### src/rtl/rs_bank_oldest_if.sv
// Bus bundle between the issue stage / CDB / functional unit and one
// reservation-station bank.
//  flush        : synchronous clear of every station and the dispatch register
//  issue_*      : issue request, operand tags/values, allocated tag, ready
//  cdb_*        : common data bus broadcast snooped for wakeup and bypass
//  disp_*       : registered dispatch toward the functional unit (valid/ready)
//  busy_vec     : per-station occupancy
// The "slave" modport is the bank; "master" is its environment.
interface rs_bank_oldest_if #(
  parameter int N_RS   = 4,
  parameter int DATA_W = 16,
  parameter int TAG_W  = 3,
  parameter int OP_W   = 3,
  parameter int AGE_W  = 10
);
  logic              flush;
  logic              issue_valid;
  logic              issue_ready;
  logic [OP_W-1:0]   issue_op;
  logic [AGE_W-1:0]  issue_age;
  logic [TAG_W-1:0]  issue_qj;
  logic [TAG_W-1:0]  issue_qk;
  logic [DATA_W-1:0] issue_vj;
  logic [DATA_W-1:0] issue_vk;
  logic [TAG_W-1:0]  issue_tag;
  logic              cdb_valid;
  logic [TAG_W-1:0]  cdb_tag;
  logic [DATA_W-1:0] cdb_data;
  logic              disp_valid;
  logic              disp_ready;
  logic [OP_W-1:0]   disp_op;
  logic [DATA_W-1:0] disp_vj;
  logic [DATA_W-1:0] disp_vk;
  logic [TAG_W-1:0]  disp_tag;
  logic [N_RS-1:0]   busy_vec;

  modport slave (
    input  flush, issue_valid, issue_op, issue_age, issue_qj, issue_qk,
           issue_vj, issue_vk, cdb_valid, cdb_tag, cdb_data, disp_ready,
    output issue_ready, issue_tag, disp_valid, disp_op, disp_vj, disp_vk,
           disp_tag, busy_vec
  );

  modport master (
    output flush, issue_valid, issue_op, issue_age, issue_qj, issue_qk,
           issue_vj, issue_vk, cdb_valid, cdb_tag, cdb_data, disp_ready,
    input  issue_ready, issue_tag, disp_valid, disp_op, disp_vj, disp_vk,
           disp_tag, busy_vec
  );
endinterface

### src/rtl/rs_bank_oldest.sv
// Reservation-station bank with issue-time CDB bypass, CDB snooping wakeup
// and a registered oldest-first dispatch stage feeding one functional unit.
// Ports:
//  CLK  : clock, rising edge
//  CLR  : asynchronous active-low reset
//  bus  : rs_bank_oldest_if.slave (flush, issue, CDB, dispatch, busy_vec)
// Station i owns tag TAG_BASE+i. Tag 0 means "operand value present".
module rs_bank_oldest #(
  parameter int N_RS     = 4,
  parameter int DATA_W   = 16,
  parameter int TAG_W    = 3,
  parameter int TAG_BASE = 1,
  parameter int OP_W     = 3,
  parameter int AGE_W    = 10
) (
  input logic             CLK,
  input logic             CLR,
  rs_bank_oldest_if.slave bus
);
  localparam int IDX_W = (N_RS > 1) ? $clog2(N_RS) : 1;

  logic [N_RS-1:0]   busy_r;
  logic [OP_W-1:0]   op_r  [N_RS];
  logic [AGE_W-1:0]  age_r [N_RS];
  logic [TAG_W-1:0]  qj_r  [N_RS];
  logic [TAG_W-1:0]  qk_r  [N_RS];
  logic [DATA_W-1:0] vj_r  [N_RS];
  logic [DATA_W-1:0] vk_r  [N_RS];

  logic              disp_valid_r;
  logic [OP_W-1:0]   disp_op_r;
  logic [DATA_W-1:0] disp_vj_r;
  logic [DATA_W-1:0] disp_vk_r;
  logic [TAG_W-1:0]  disp_tag_r;

  logic              free_found_s;
  logic [IDX_W-1:0]  free_idx_s;
  logic [N_RS-1:0]   ready_s;
  logic              sel_found_s;
  logic [IDX_W-1:0]  sel_idx_s;
  logic [AGE_W-1:0]  sel_age_s;
  logic              issue_fire_s;
  logic              bypass_j_s;
  logic              bypass_k_s;
  logic              cdb_hit_s;
  logic              disp_load_s;
  logic              disp_take_s;

  // Modular age compare: a is older than b when (a-b) wraps negative.
  function automatic logic is_older(input logic [AGE_W-1:0] a, input logic [AGE_W-1:0] b);
    logic [AGE_W-1:0] diff;
    diff = a - b;
    return diff[AGE_W-1];
  endfunction

  // Lowest-index free station, taken from registered busy only
  always_comb begin
    free_found_s = 1'b0;
    free_idx_s   = '0;
    for (int i = 0; i < N_RS; i++) begin
      if (!busy_r[i] && !free_found_s) begin
        free_found_s = 1'b1;
        free_idx_s   = IDX_W'(i);
      end else begin
        free_found_s = free_found_s;
      end
    end
  end

  // Oldest ready station; strict compare keeps the lower index on equal ages
  always_comb begin
    sel_found_s = 1'b0;
    sel_idx_s   = '0;
    sel_age_s   = '0;
    for (int i = 0; i < N_RS; i++) begin
      ready_s[i] = busy_r[i] && (qj_r[i] == '0) && (qk_r[i] == '0);
      if (ready_s[i] && (!sel_found_s || is_older(age_r[i], sel_age_s))) begin
        sel_found_s = 1'b1;
        sel_idx_s   = IDX_W'(i);
        sel_age_s   = age_r[i];
      end else begin
        sel_found_s = sel_found_s;
      end
    end
  end

  // Handshake / bypass qualifiers
  always_comb begin
    issue_fire_s = bus.issue_valid && free_found_s;
    cdb_hit_s    = bus.cdb_valid && (bus.cdb_tag != '0);
    bypass_j_s   = cdb_hit_s && (bus.issue_qj == bus.cdb_tag);
    bypass_k_s   = cdb_hit_s && (bus.issue_qk == bus.cdb_tag);
    disp_load_s  = !disp_valid_r || bus.disp_ready;
    disp_take_s  = disp_load_s && sel_found_s;
  end

  // Station array: issue write with bypass, CDB wakeup, release on dispatch
  always_ff @(posedge CLK or negedge CLR) begin
    if (!CLR) begin
      busy_r <= '0;
      for (int i = 0; i < N_RS; i++) begin
        op_r[i]  <= '0;
        age_r[i] <= '0;
        qj_r[i]  <= '0;
        qk_r[i]  <= '0;
        vj_r[i]  <= '0;
        vk_r[i]  <= '0;
      end
    end else if (bus.flush) begin
      busy_r <= '0;
    end else begin
      for (int i = 0; i < N_RS; i++) begin
        if (issue_fire_s && (free_idx_s == IDX_W'(i))) begin
          busy_r[i] <= 1'b1;
          op_r[i]   <= bus.issue_op;
          age_r[i]  <= bus.issue_age;
          qj_r[i]   <= bypass_j_s ? '0 : bus.issue_qj;
          qk_r[i]   <= bypass_k_s ? '0 : bus.issue_qk;
          vj_r[i]   <= bypass_j_s ? bus.cdb_data : bus.issue_vj;
          vk_r[i]   <= bypass_k_s ? bus.cdb_data : bus.issue_vk;
        end else begin
          if (disp_take_s && (sel_idx_s == IDX_W'(i))) begin
            busy_r[i] <= 1'b0;
          end
          // qj_r==cdb_tag with cdb_tag nonzero implies a real pending dependency
          if (cdb_hit_s && busy_r[i] && (qj_r[i] == bus.cdb_tag)) begin
            qj_r[i] <= '0;
            vj_r[i] <= bus.cdb_data;
          end
          if (cdb_hit_s && busy_r[i] && (qk_r[i] == bus.cdb_tag)) begin
            qk_r[i] <= '0;
            vk_r[i] <= bus.cdb_data;
          end
        end
      end
    end
  end

  // Dispatch register: refills when empty or when the FU takes the current op
  always_ff @(posedge CLK or negedge CLR) begin
    if (!CLR) begin
      disp_valid_r <= 1'b0;
      disp_op_r    <= '0;
      disp_vj_r    <= '0;
      disp_vk_r    <= '0;
      disp_tag_r   <= '0;
    end else if (bus.flush) begin
      disp_valid_r <= 1'b0;
      disp_op_r    <= '0;
      disp_vj_r    <= '0;
      disp_vk_r    <= '0;
      disp_tag_r   <= '0;
    end else if (disp_load_s) begin
      disp_valid_r <= sel_found_s;
      if (sel_found_s) begin
        disp_op_r  <= op_r[sel_idx_s];
        disp_vj_r  <= vj_r[sel_idx_s];
        disp_vk_r  <= vk_r[sel_idx_s];
        disp_tag_r <= TAG_W'(TAG_BASE) + TAG_W'(sel_idx_s);
      end
    end
  end

  assign bus.issue_ready = free_found_s;
  assign bus.issue_tag   = TAG_W'(TAG_BASE) + TAG_W'(free_idx_s);
  assign bus.busy_vec    = busy_r;
  assign bus.disp_valid  = disp_valid_r;
  assign bus.disp_op     = disp_op_r;
  assign bus.disp_vj     = disp_vj_r;
  assign bus.disp_vk     = disp_vk_r;
  assign bus.disp_tag    = disp_tag_r;
endmodule

### src/flat_wrapper.sv
// flat-port wrapper written by rule: the top's interface ports become plain ports
module rs_bank_oldest_flat 
#(
  parameter int N_RS     = 4,
  parameter int DATA_W   = 16,
  parameter int TAG_W    = 3,
  parameter int TAG_BASE = 1,
  parameter int OP_W     = 3,
  parameter int AGE_W    = 10
)
  (CLK, CLR, bus_flush, bus_issue_valid, bus_issue_op, bus_issue_age, bus_issue_qj, bus_issue_qk, bus_issue_vj, bus_issue_vk, bus_cdb_valid, bus_cdb_tag, bus_cdb_data, bus_disp_ready, bus_issue_ready, bus_issue_tag, bus_disp_valid, bus_disp_op, bus_disp_vj, bus_disp_vk, bus_disp_tag, bus_busy_vec);
  rs_bank_oldest_if #(.N_RS(N_RS), .DATA_W(DATA_W), .TAG_W(TAG_W), .OP_W(OP_W), .AGE_W(AGE_W)) bus_i ();
  input logic CLK;
  input logic CLR;
  input wire logic [$bits(bus_i.flush)-1:0] bus_flush;
  input wire logic [$bits(bus_i.issue_valid)-1:0] bus_issue_valid;
  input wire logic [$bits(bus_i.issue_op)-1:0] bus_issue_op;
  input wire logic [$bits(bus_i.issue_age)-1:0] bus_issue_age;
  input wire logic [$bits(bus_i.issue_qj)-1:0] bus_issue_qj;
  input wire logic [$bits(bus_i.issue_qk)-1:0] bus_issue_qk;
  input wire logic [$bits(bus_i.issue_vj)-1:0] bus_issue_vj;
  input wire logic [$bits(bus_i.issue_vk)-1:0] bus_issue_vk;
  input wire logic [$bits(bus_i.cdb_valid)-1:0] bus_cdb_valid;
  input wire logic [$bits(bus_i.cdb_tag)-1:0] bus_cdb_tag;
  input wire logic [$bits(bus_i.cdb_data)-1:0] bus_cdb_data;
  input wire logic [$bits(bus_i.disp_ready)-1:0] bus_disp_ready;
  output wire logic [$bits(bus_i.issue_ready)-1:0] bus_issue_ready;
  output wire logic [$bits(bus_i.issue_tag)-1:0] bus_issue_tag;
  output wire logic [$bits(bus_i.disp_valid)-1:0] bus_disp_valid;
  output wire logic [$bits(bus_i.disp_op)-1:0] bus_disp_op;
  output wire logic [$bits(bus_i.disp_vj)-1:0] bus_disp_vj;
  output wire logic [$bits(bus_i.disp_vk)-1:0] bus_disp_vk;
  output wire logic [$bits(bus_i.disp_tag)-1:0] bus_disp_tag;
  output wire logic [$bits(bus_i.busy_vec)-1:0] bus_busy_vec;
  assign bus_i.flush = bus_flush;
  assign bus_i.issue_valid = bus_issue_valid;
  assign bus_i.issue_op = bus_issue_op;
  assign bus_i.issue_age = bus_issue_age;
  assign bus_i.issue_qj = bus_issue_qj;
  assign bus_i.issue_qk = bus_issue_qk;
  assign bus_i.issue_vj = bus_issue_vj;
  assign bus_i.issue_vk = bus_issue_vk;
  assign bus_i.cdb_valid = bus_cdb_valid;
  assign bus_i.cdb_tag = bus_cdb_tag;
  assign bus_i.cdb_data = bus_cdb_data;
  assign bus_i.disp_ready = bus_disp_ready;
  assign bus_issue_ready = bus_i.issue_ready;
  assign bus_issue_tag = bus_i.issue_tag;
  assign bus_disp_valid = bus_i.disp_valid;
  assign bus_disp_op = bus_i.disp_op;
  assign bus_disp_vj = bus_i.disp_vj;
  assign bus_disp_vk = bus_i.disp_vk;
  assign bus_disp_tag = bus_i.disp_tag;
  assign bus_busy_vec = bus_i.busy_vec;
  rs_bank_oldest #(.N_RS(N_RS), .DATA_W(DATA_W), .TAG_W(TAG_W), .TAG_BASE(TAG_BASE), .OP_W(OP_W), .AGE_W(AGE_W)) u_core (.CLK(CLK), .CLR(CLR), .bus(bus_i));
endmodule
### config.mk
export PLATFORM = ihp-sg13g2
export DESIGN_NAME = rs_bank_oldest_flat
export DESIGN_NICKNAME = d
export VERILOG_FILES = /design/src/rtl/rs_bank_oldest_if.sv /design/src/rtl/rs_bank_oldest.sv /design/src/flat_wrapper.sv
export SDC_FILE = /design/constraint.sdc
export NUM_CORES = 1
export LEC_CHECK = 0
export BUFFER_PORTS_ARGS = -buffer_cell sg13g2_buf_2
export CAP_MARGIN = 15
export CORE_MARGIN = 24
export CORE_UTILIZATION = 35
export CTS_CLUSTER_SIZE = 4
export DETAILED_ROUTE_END_ITERATION = 16
export GPL_TIMING_DRIVEN = 0
export PLACE_DENSITY = 0.5
export SYNTH_ARGS = -nofsm -noshare
export SYNTH_HDL_FRONTEND = slang
export SYNTH_SLANG_ARGS = --single-unit
### constraint.sdc
create_clock -name CLK -period 3.3 [get_ports CLK]
set_clock_uncertainty 0.05 [all_clocks]
set_input_delay 0.165 -clock CLK [delete_from_list [all_inputs] [get_ports CLK]]
set_output_delay 0.165 -clock CLK [all_outputs]
set_load 0.02 [all_outputs]
==> reports/qor.yml, run 1 <==
antenna_left: 0
fillers: 4291
avgSynthCellArea_um2: 17.6
first_pass_iters: 4
cp-end-kind: "register"
cp_max_fo: 8
place_area_um2: 27500
crit_path_start_kind: "register"
syn_inst: 1462
synth_top_cell_area_share_pct: 47.1
die-area_um2: 102000
clk_pin_slew_worst_paths_ps: 20
syn2layout_area_growth_pct: 26.3
outcome: "complete, but fails checks"
chipHeight_um: 319
synth_area_leaders: "dfrbpq_1 (47%), mux2_1 (20%), nand2_1 (5.6%), o21ai_1 (4.4%), buf_1 (2.8%)"
period_share_pct: 103
pin_count: 123
chipWidth_um: 319
grt_max_degree: 17
clock_sinks: 247
core_area_um2: 72700
synth_ff_type: "dfrbpq_1"
p_total_mw: 11.4
relSlewSlack_pct: 77.7
tightest_slew_ps: 559
overflow: 0
cts-root-buf: "buf_8"
antenna_found_initial: 0
antenna_cells: 0
violations: "fanout limit, setup timing"
grt.total_usage_pct: 8.91
wl_per_cell_um: 38.0
synth-seq-cells: 247
synthDistinctLibCells: 36
drc_errors: 0
static-leakage-power_nw: 2760
htree_levels: 4
crit_required_ps: 3510
final_layout_size_suffix_gt1_share_pct: 13.7
finalSetupTns_ps: -1740
clk_latency_ps: 400
cts_tree: "done"
synth-seq-area-share_pct: 47.1
timing.hold.ws_ps: 22.0
hold_viol: 0
routed_wl_um: 69600
min_path_type: "input pin to register"
stdcell_area_um2: 32400
crit_arrival_ps: 3610
gp_congestion: 0.491
vdd_drop_max_uv: 8980
syn_area_um2: 25700
row_count: 71
yosysTopAreaCell: "dfrbpq_1"
num_vias: 11772
maxCapViolCount: 0
fin_nets: 1906
grt_pass1_wl_um: 101000
syn_nets: 1538
taps: 0
setup_violations: 38
port_buffers: 104
start_util_pct: 35.3
drt_first_iter_violations: 713
via_per_inst: 6.43
layout_setup_ws_ps: -95.2
dp_hpwl_um: 53700
min_period_ps: 3400
clk_path_buf_depth: 3
drv_fanout: 1
grt_pass1_vias: 12547
maxSlewViolCount: 0
crit_type: "register to register"
synth_commonest_cells: "mux2_1 (281), dfrbpq_1 (247), nand2_1 (198)"
yosysWarnings: 1
rsz0062_at_grt: "true"
fmax_ghz: 0.295
cts_buffers: 79
yosysMostFrequentCell: "mux2_1"
cellPowerDensity_nw_per_um2: 351
## routing by layer
| layer | wire length (µm) | track usage [%] |
|---|---|---|
| Metal2 | 35600 | 21.0 |
| Metal4 | 1620 | 0.212 |
| Metal5 | 81 | 0 |
| Metal3 | 32300 | 15.0 |
## per-stage QoR
stage,worst slack (ps),cells,util [%]
floorplan,423,1462,-
CTS,-52.7,1825,44.5
finish,-95.2,1831,44.6
detailed placement,-1080,1682,37.8
global placement,-454,1566,36.6
global route,-353,1831,44.6
## layout by cell type, fill, tap and decap left out, drive strengths merged
master	synthesis	routed
a21o	9	9
a21oi	29	29
a221oi	11	11
a22oi	23	23
and2	11	11
and3	6	6
and4	3	3
buf	127	453
dfrbpq	247	247
dlygate4sd3	0	42
inv	65	66
mux2	282	282
nand2	198	198
nand2b	24	24
nand3	79	79
nand3b	9	9
nand4	37	37
nor2	35	35
nor2b	13	13
nor3	16	16
nor4	13	13
o21ai	125	125
or2	58	58
or3	2	2
or4	4	4
xnor2	27	27
xor2	9	9
## area by class of cell
cell class	count	area (µm²)	share of cell area [%]
flip-flops and latches	247	12100	37.3
multi-input cells	1023	12000	37.1
clock buffers	81	3650	11.3
repair buffers	289	3040	9.36
plain buffers	125	1260	3.89
inverters	65	354	1.09
clock inverters	1	5.44	0.0168
## critical path: stages, from the launching register on
cell and delay [ps]:
dfrbpq_2 180, nor4_2 170, and3_1 180, buf_8 90, nand4_1 130, and2_1 110
a221oi_1 200, buf_1 130, nor2_2 70, buf_1 80, o21ai_1 50, nand4_1 200
mux2_1 200, buf_8 90, buf_16 70, buf_16 60, mux2_2 180, and4_1 100
a221oi_1 160, nand3_1 140, buf_4 120, buf_16 70, buf_16 80, buf_16 80
buf_16 70, buf_4 70, nand3_1 30, nand4_1 90
## power by group
part	switching [mW]	internal, mW
clock	1.29	3.53
sequential	0.236	4.89
combinational	0.723	0.702
## state kept, by name (all words and copies together), names as in the netlist, 4 cells and up
register / cells
u_core.age_r: 40
u_core.bus.disp_vj: 16
u_core.vj_r: 64
u_core.qj_r: 12
u_core.bus.disp_vk: 16
u_core.vk_r: 64
u_core.bus.busy_vec: 4
u_core.qk_r: 12
u_core.op_r: 12
## final timing paths
path | from | cells past startpoint | to | slack, ps
max in group asynchronous | CLR | 6 | u_core.qk_r[11]$_DFFE_PN0P_ | 1880
max reg2reg | u_core.qj_r[9]$_DFFE_PN0P_ | 27 | u_core.bus.disp_op[0]$_DFFE_PN0P_ | -100
min | bus_issue_qk[2] | 3 | u_core.qk_r[2]$_DFFE_PN0P_ | 20
min reg2reg | u_core.vk_r[20]$_DFFE_PN0P_ | 2 | u_core.vk_r[20]$_DFFE_PN0P_ | 240
max | u_core.qj_r[9]$_DFFE_PN0P_ | 27 | u_core.bus.disp_op[0]$_DFFE_PN0P_ | -100
min in group asynchronous | CLR | 3 | u_core.vk_r[57]$_DFFE_PN0P_ | 370
## cells by family after synthesis
group | synth area share [%]
and+or+nand+nor | 17.1
AOI/OAI and AO/OA | 7.52
DFF | 47.1
buffers and inverters | 6.24
xor gates and xnor gates | 2.04
muxes | 19.9
## repair_timing
item	CTS	global route
pin swaps	31	19
endpoints found under the setup margin	42	42
resized for setup	55	7
setup buffers	23	4
hold buffers	39	3
hold endpoints to repair	126	4
Power figures use the tool's default switching activity.
==> run 2, diff against run 1 <==
--- a/config.mk
+++ b/config.mk
@@ -9,10 +9,11 @@
 export CAP_MARGIN = 15
 export CORE_MARGIN = 24
 export CORE_UTILIZATION = 35
+export CTS_CLUSTER_DIAMETER = 200
 export CTS_CLUSTER_SIZE = 4
 export DETAILED_ROUTE_END_ITERATION = 16
 export GPL_TIMING_DRIVEN = 0
-export PLACE_DENSITY = 0.5
+export PLACE_DENSITY_LB_ADDON = 0.1
 export SYNTH_ARGS = -nofsm -noshare
 export SYNTH_HDL_FRONTEND = slang
 export SYNTH_SLANG_ARGS = --single-unit
==> reports/qor.yml, run 2 (synthesis gave the netlist of run 1 again) <==
outcome: "complete, but fails checks"
violations: "fanout limit, setup timing"
num_vias: 11812
min_period_ps: 3320
antenna_found_initial: 0
cts_buffers: 79
pin_count: 123
drc_errors: 0
layout_setup_ws_ps: -24.1
hold_viol: 0
drv_fanout: 1
crit_required_ps: 3520
grt_pass1_wl_um: 102000
chipWidth_um: 319
antenna_left: 0
grt.total_usage_pct: 8.97
fin_cells: 1824
htree_levels: 4
grt_max_degree: 17
tightest_slew_ps: 434
min_path_type: "input pin to register"
clock_sinks: 247
wl_per_cell_um: 38.7
final_cell_mix: "mux2_1 (280), dfrbpq_1 (243), buf_1 (226)"
syn2layout_area_growth_pct: 26.0
clk_pin_slew_worst_paths_ps: 20
rsz0062_at_grt: "true"
fillers: 4312
fmax_ghz: 0.301
layout_commonest_cell: "mux2_1"
cp_max_fo: 8
drt_first_iter_violations: 637
vdd_drop_max_uv: 5410
crit_path_start_kind: "register"
antenna_cells: 0
reg_top3: "u_core.vj_r x64, u_core.vk_r x64, u_core.age_r x40"
stdcell_area_um2: 32300
multiInputGateArea_um2: 12000
row_count: 71
wl_metal4_um: 1670
period_share_pct: 101
crit_type: "register to register"
overflow: 0
start_util_pct: 35.3
crit_arrival_ps: 3550
p_total_mw: 11.4
seq_area_um2: 12100
route.metal3.wl_um: 33700
fin_nets: 1899
port_buffers: 104
dp_hpwl_um: 53800
slowest_stage: "a221oi_1"
critical_path.max_stage_delay_ps: 210
routed_wl_um: 70600
final_layout_size_suffix_gt1_share_pct: 13.8
static-leakage-power_nw: 2760
clk_path_buf_depth: 3
placed_cells: 1678
taps: 0
maxCapViolCount: 0
cts-root-buf: "buf_8"
via_per_inst: 6.48
die-area_um2: 102000
core_area_um2: 72700
cellPowerDensity_nw_per_um2: 352
chipHeight_um: 319
timing.hold.ws_ps: 32.1
grt_pass1_vias: 12593
relSlewSlack_pct: 82.7
finalSetupTns_ps: -53.8
place_area_um2: 27400
path_common_cell: "buf_16"
first_pass_iters: 5
wl_metal2_um: 35200
clk_latency_ps: 390
cp-end-kind: "register"
maxSlewViolCount: 0
gp_congestion: 0.486
cts_tree: "done"
setup_violations: 5
==> run 2: repair_timing <==
action	4_1_cts	5_1_grt
endpoints found under the hold margin	80	0
gates resized for setup	53	20
pin swaps	18	40
setup endpoints to repair	42	40
hold buffers	28	0
setup buffers	24	17
==> run 2: layer usage <==
metal   GRT usage (%)  vias to the layer above  share of wire, %
Metal4          0.261                        0               2.4
Metal3           15.4                      193                48
Metal1              -                     5991                 -
Metal2           20.7                     5628                50
Metal5              0                        -                 0
==> run 2: worst paths after layout <==
kind | startpoint | end | slack (ps) | cells past startpoint
hold reg to reg | u_core.vk_r[4]$_DFFE_PN0P_ | u_core.vk_r[4]$_DFFE_PN0P_ | 230 | 2
setup / recovery | u_core.qk_r[11]$_DFFE_PN0P_ | u_core.bus.busy_vec[3]$_DFFE_PN0P_ | -20 | 25
hold / removal | bus_cdb_data[14] | u_core.vk_r[30]$_DFFE_PN0P_ | 30 | 3
setup reg to reg | u_core.qk_r[11]$_DFFE_PN0P_ | u_core.bus.busy_vec[3]$_DFFE_PN0P_ | -20 | 25
max in group asynchronous | CLR | u_core.bus.disp_vk[13]$_DFFE_PN0P_ | 1990 | 6
min in group asynchronous | CLR | u_core.vk_r[59]$_DFFE_PN0P_ | 440 | 3
==> run 2: where the power goes <==
group | internal (mW) | total (mW) | switching [mW]
sequential | 4.90 | 5.13 | 0.237
clock | 3.53 | 4.85 | 1.31
combinational | 0.688 | 1.40 | 0.711
total | 9.11 | 11.4 | 2.26
==> run 2: final cells by class <==
cell class,instances,share of cell area [%]
Buffer,122,3.82
Clock buffer,81,11.3
Clock inverter,1,0.0168
Inverter,65,1.09
Multi-Input combinational cell,1023,37.1
Sequential cell,247,37.4
Timing Repair Buffer,285,9.23
==> run 2: metrics by stage <==
step	utilization, %	worst slack (ps)
finish	44.5	-24.1
CTS	44.0	3.18
detailed placement	37.8	-1150
global route	44.5	-245
global placement	36.6	-453
floorplan	-	423
==> run 2: critical path: cells and delay by family, from the launching register on <==
kind | cells | cell delay [ps]
AND/OR/NAND/NOR | 9 | 1140
AO/OA/AOI/OAI | 3 | 520
multiplexers | 3 | 480
flip-flops | 1 | 180
buffers and inverters | 10 | 820
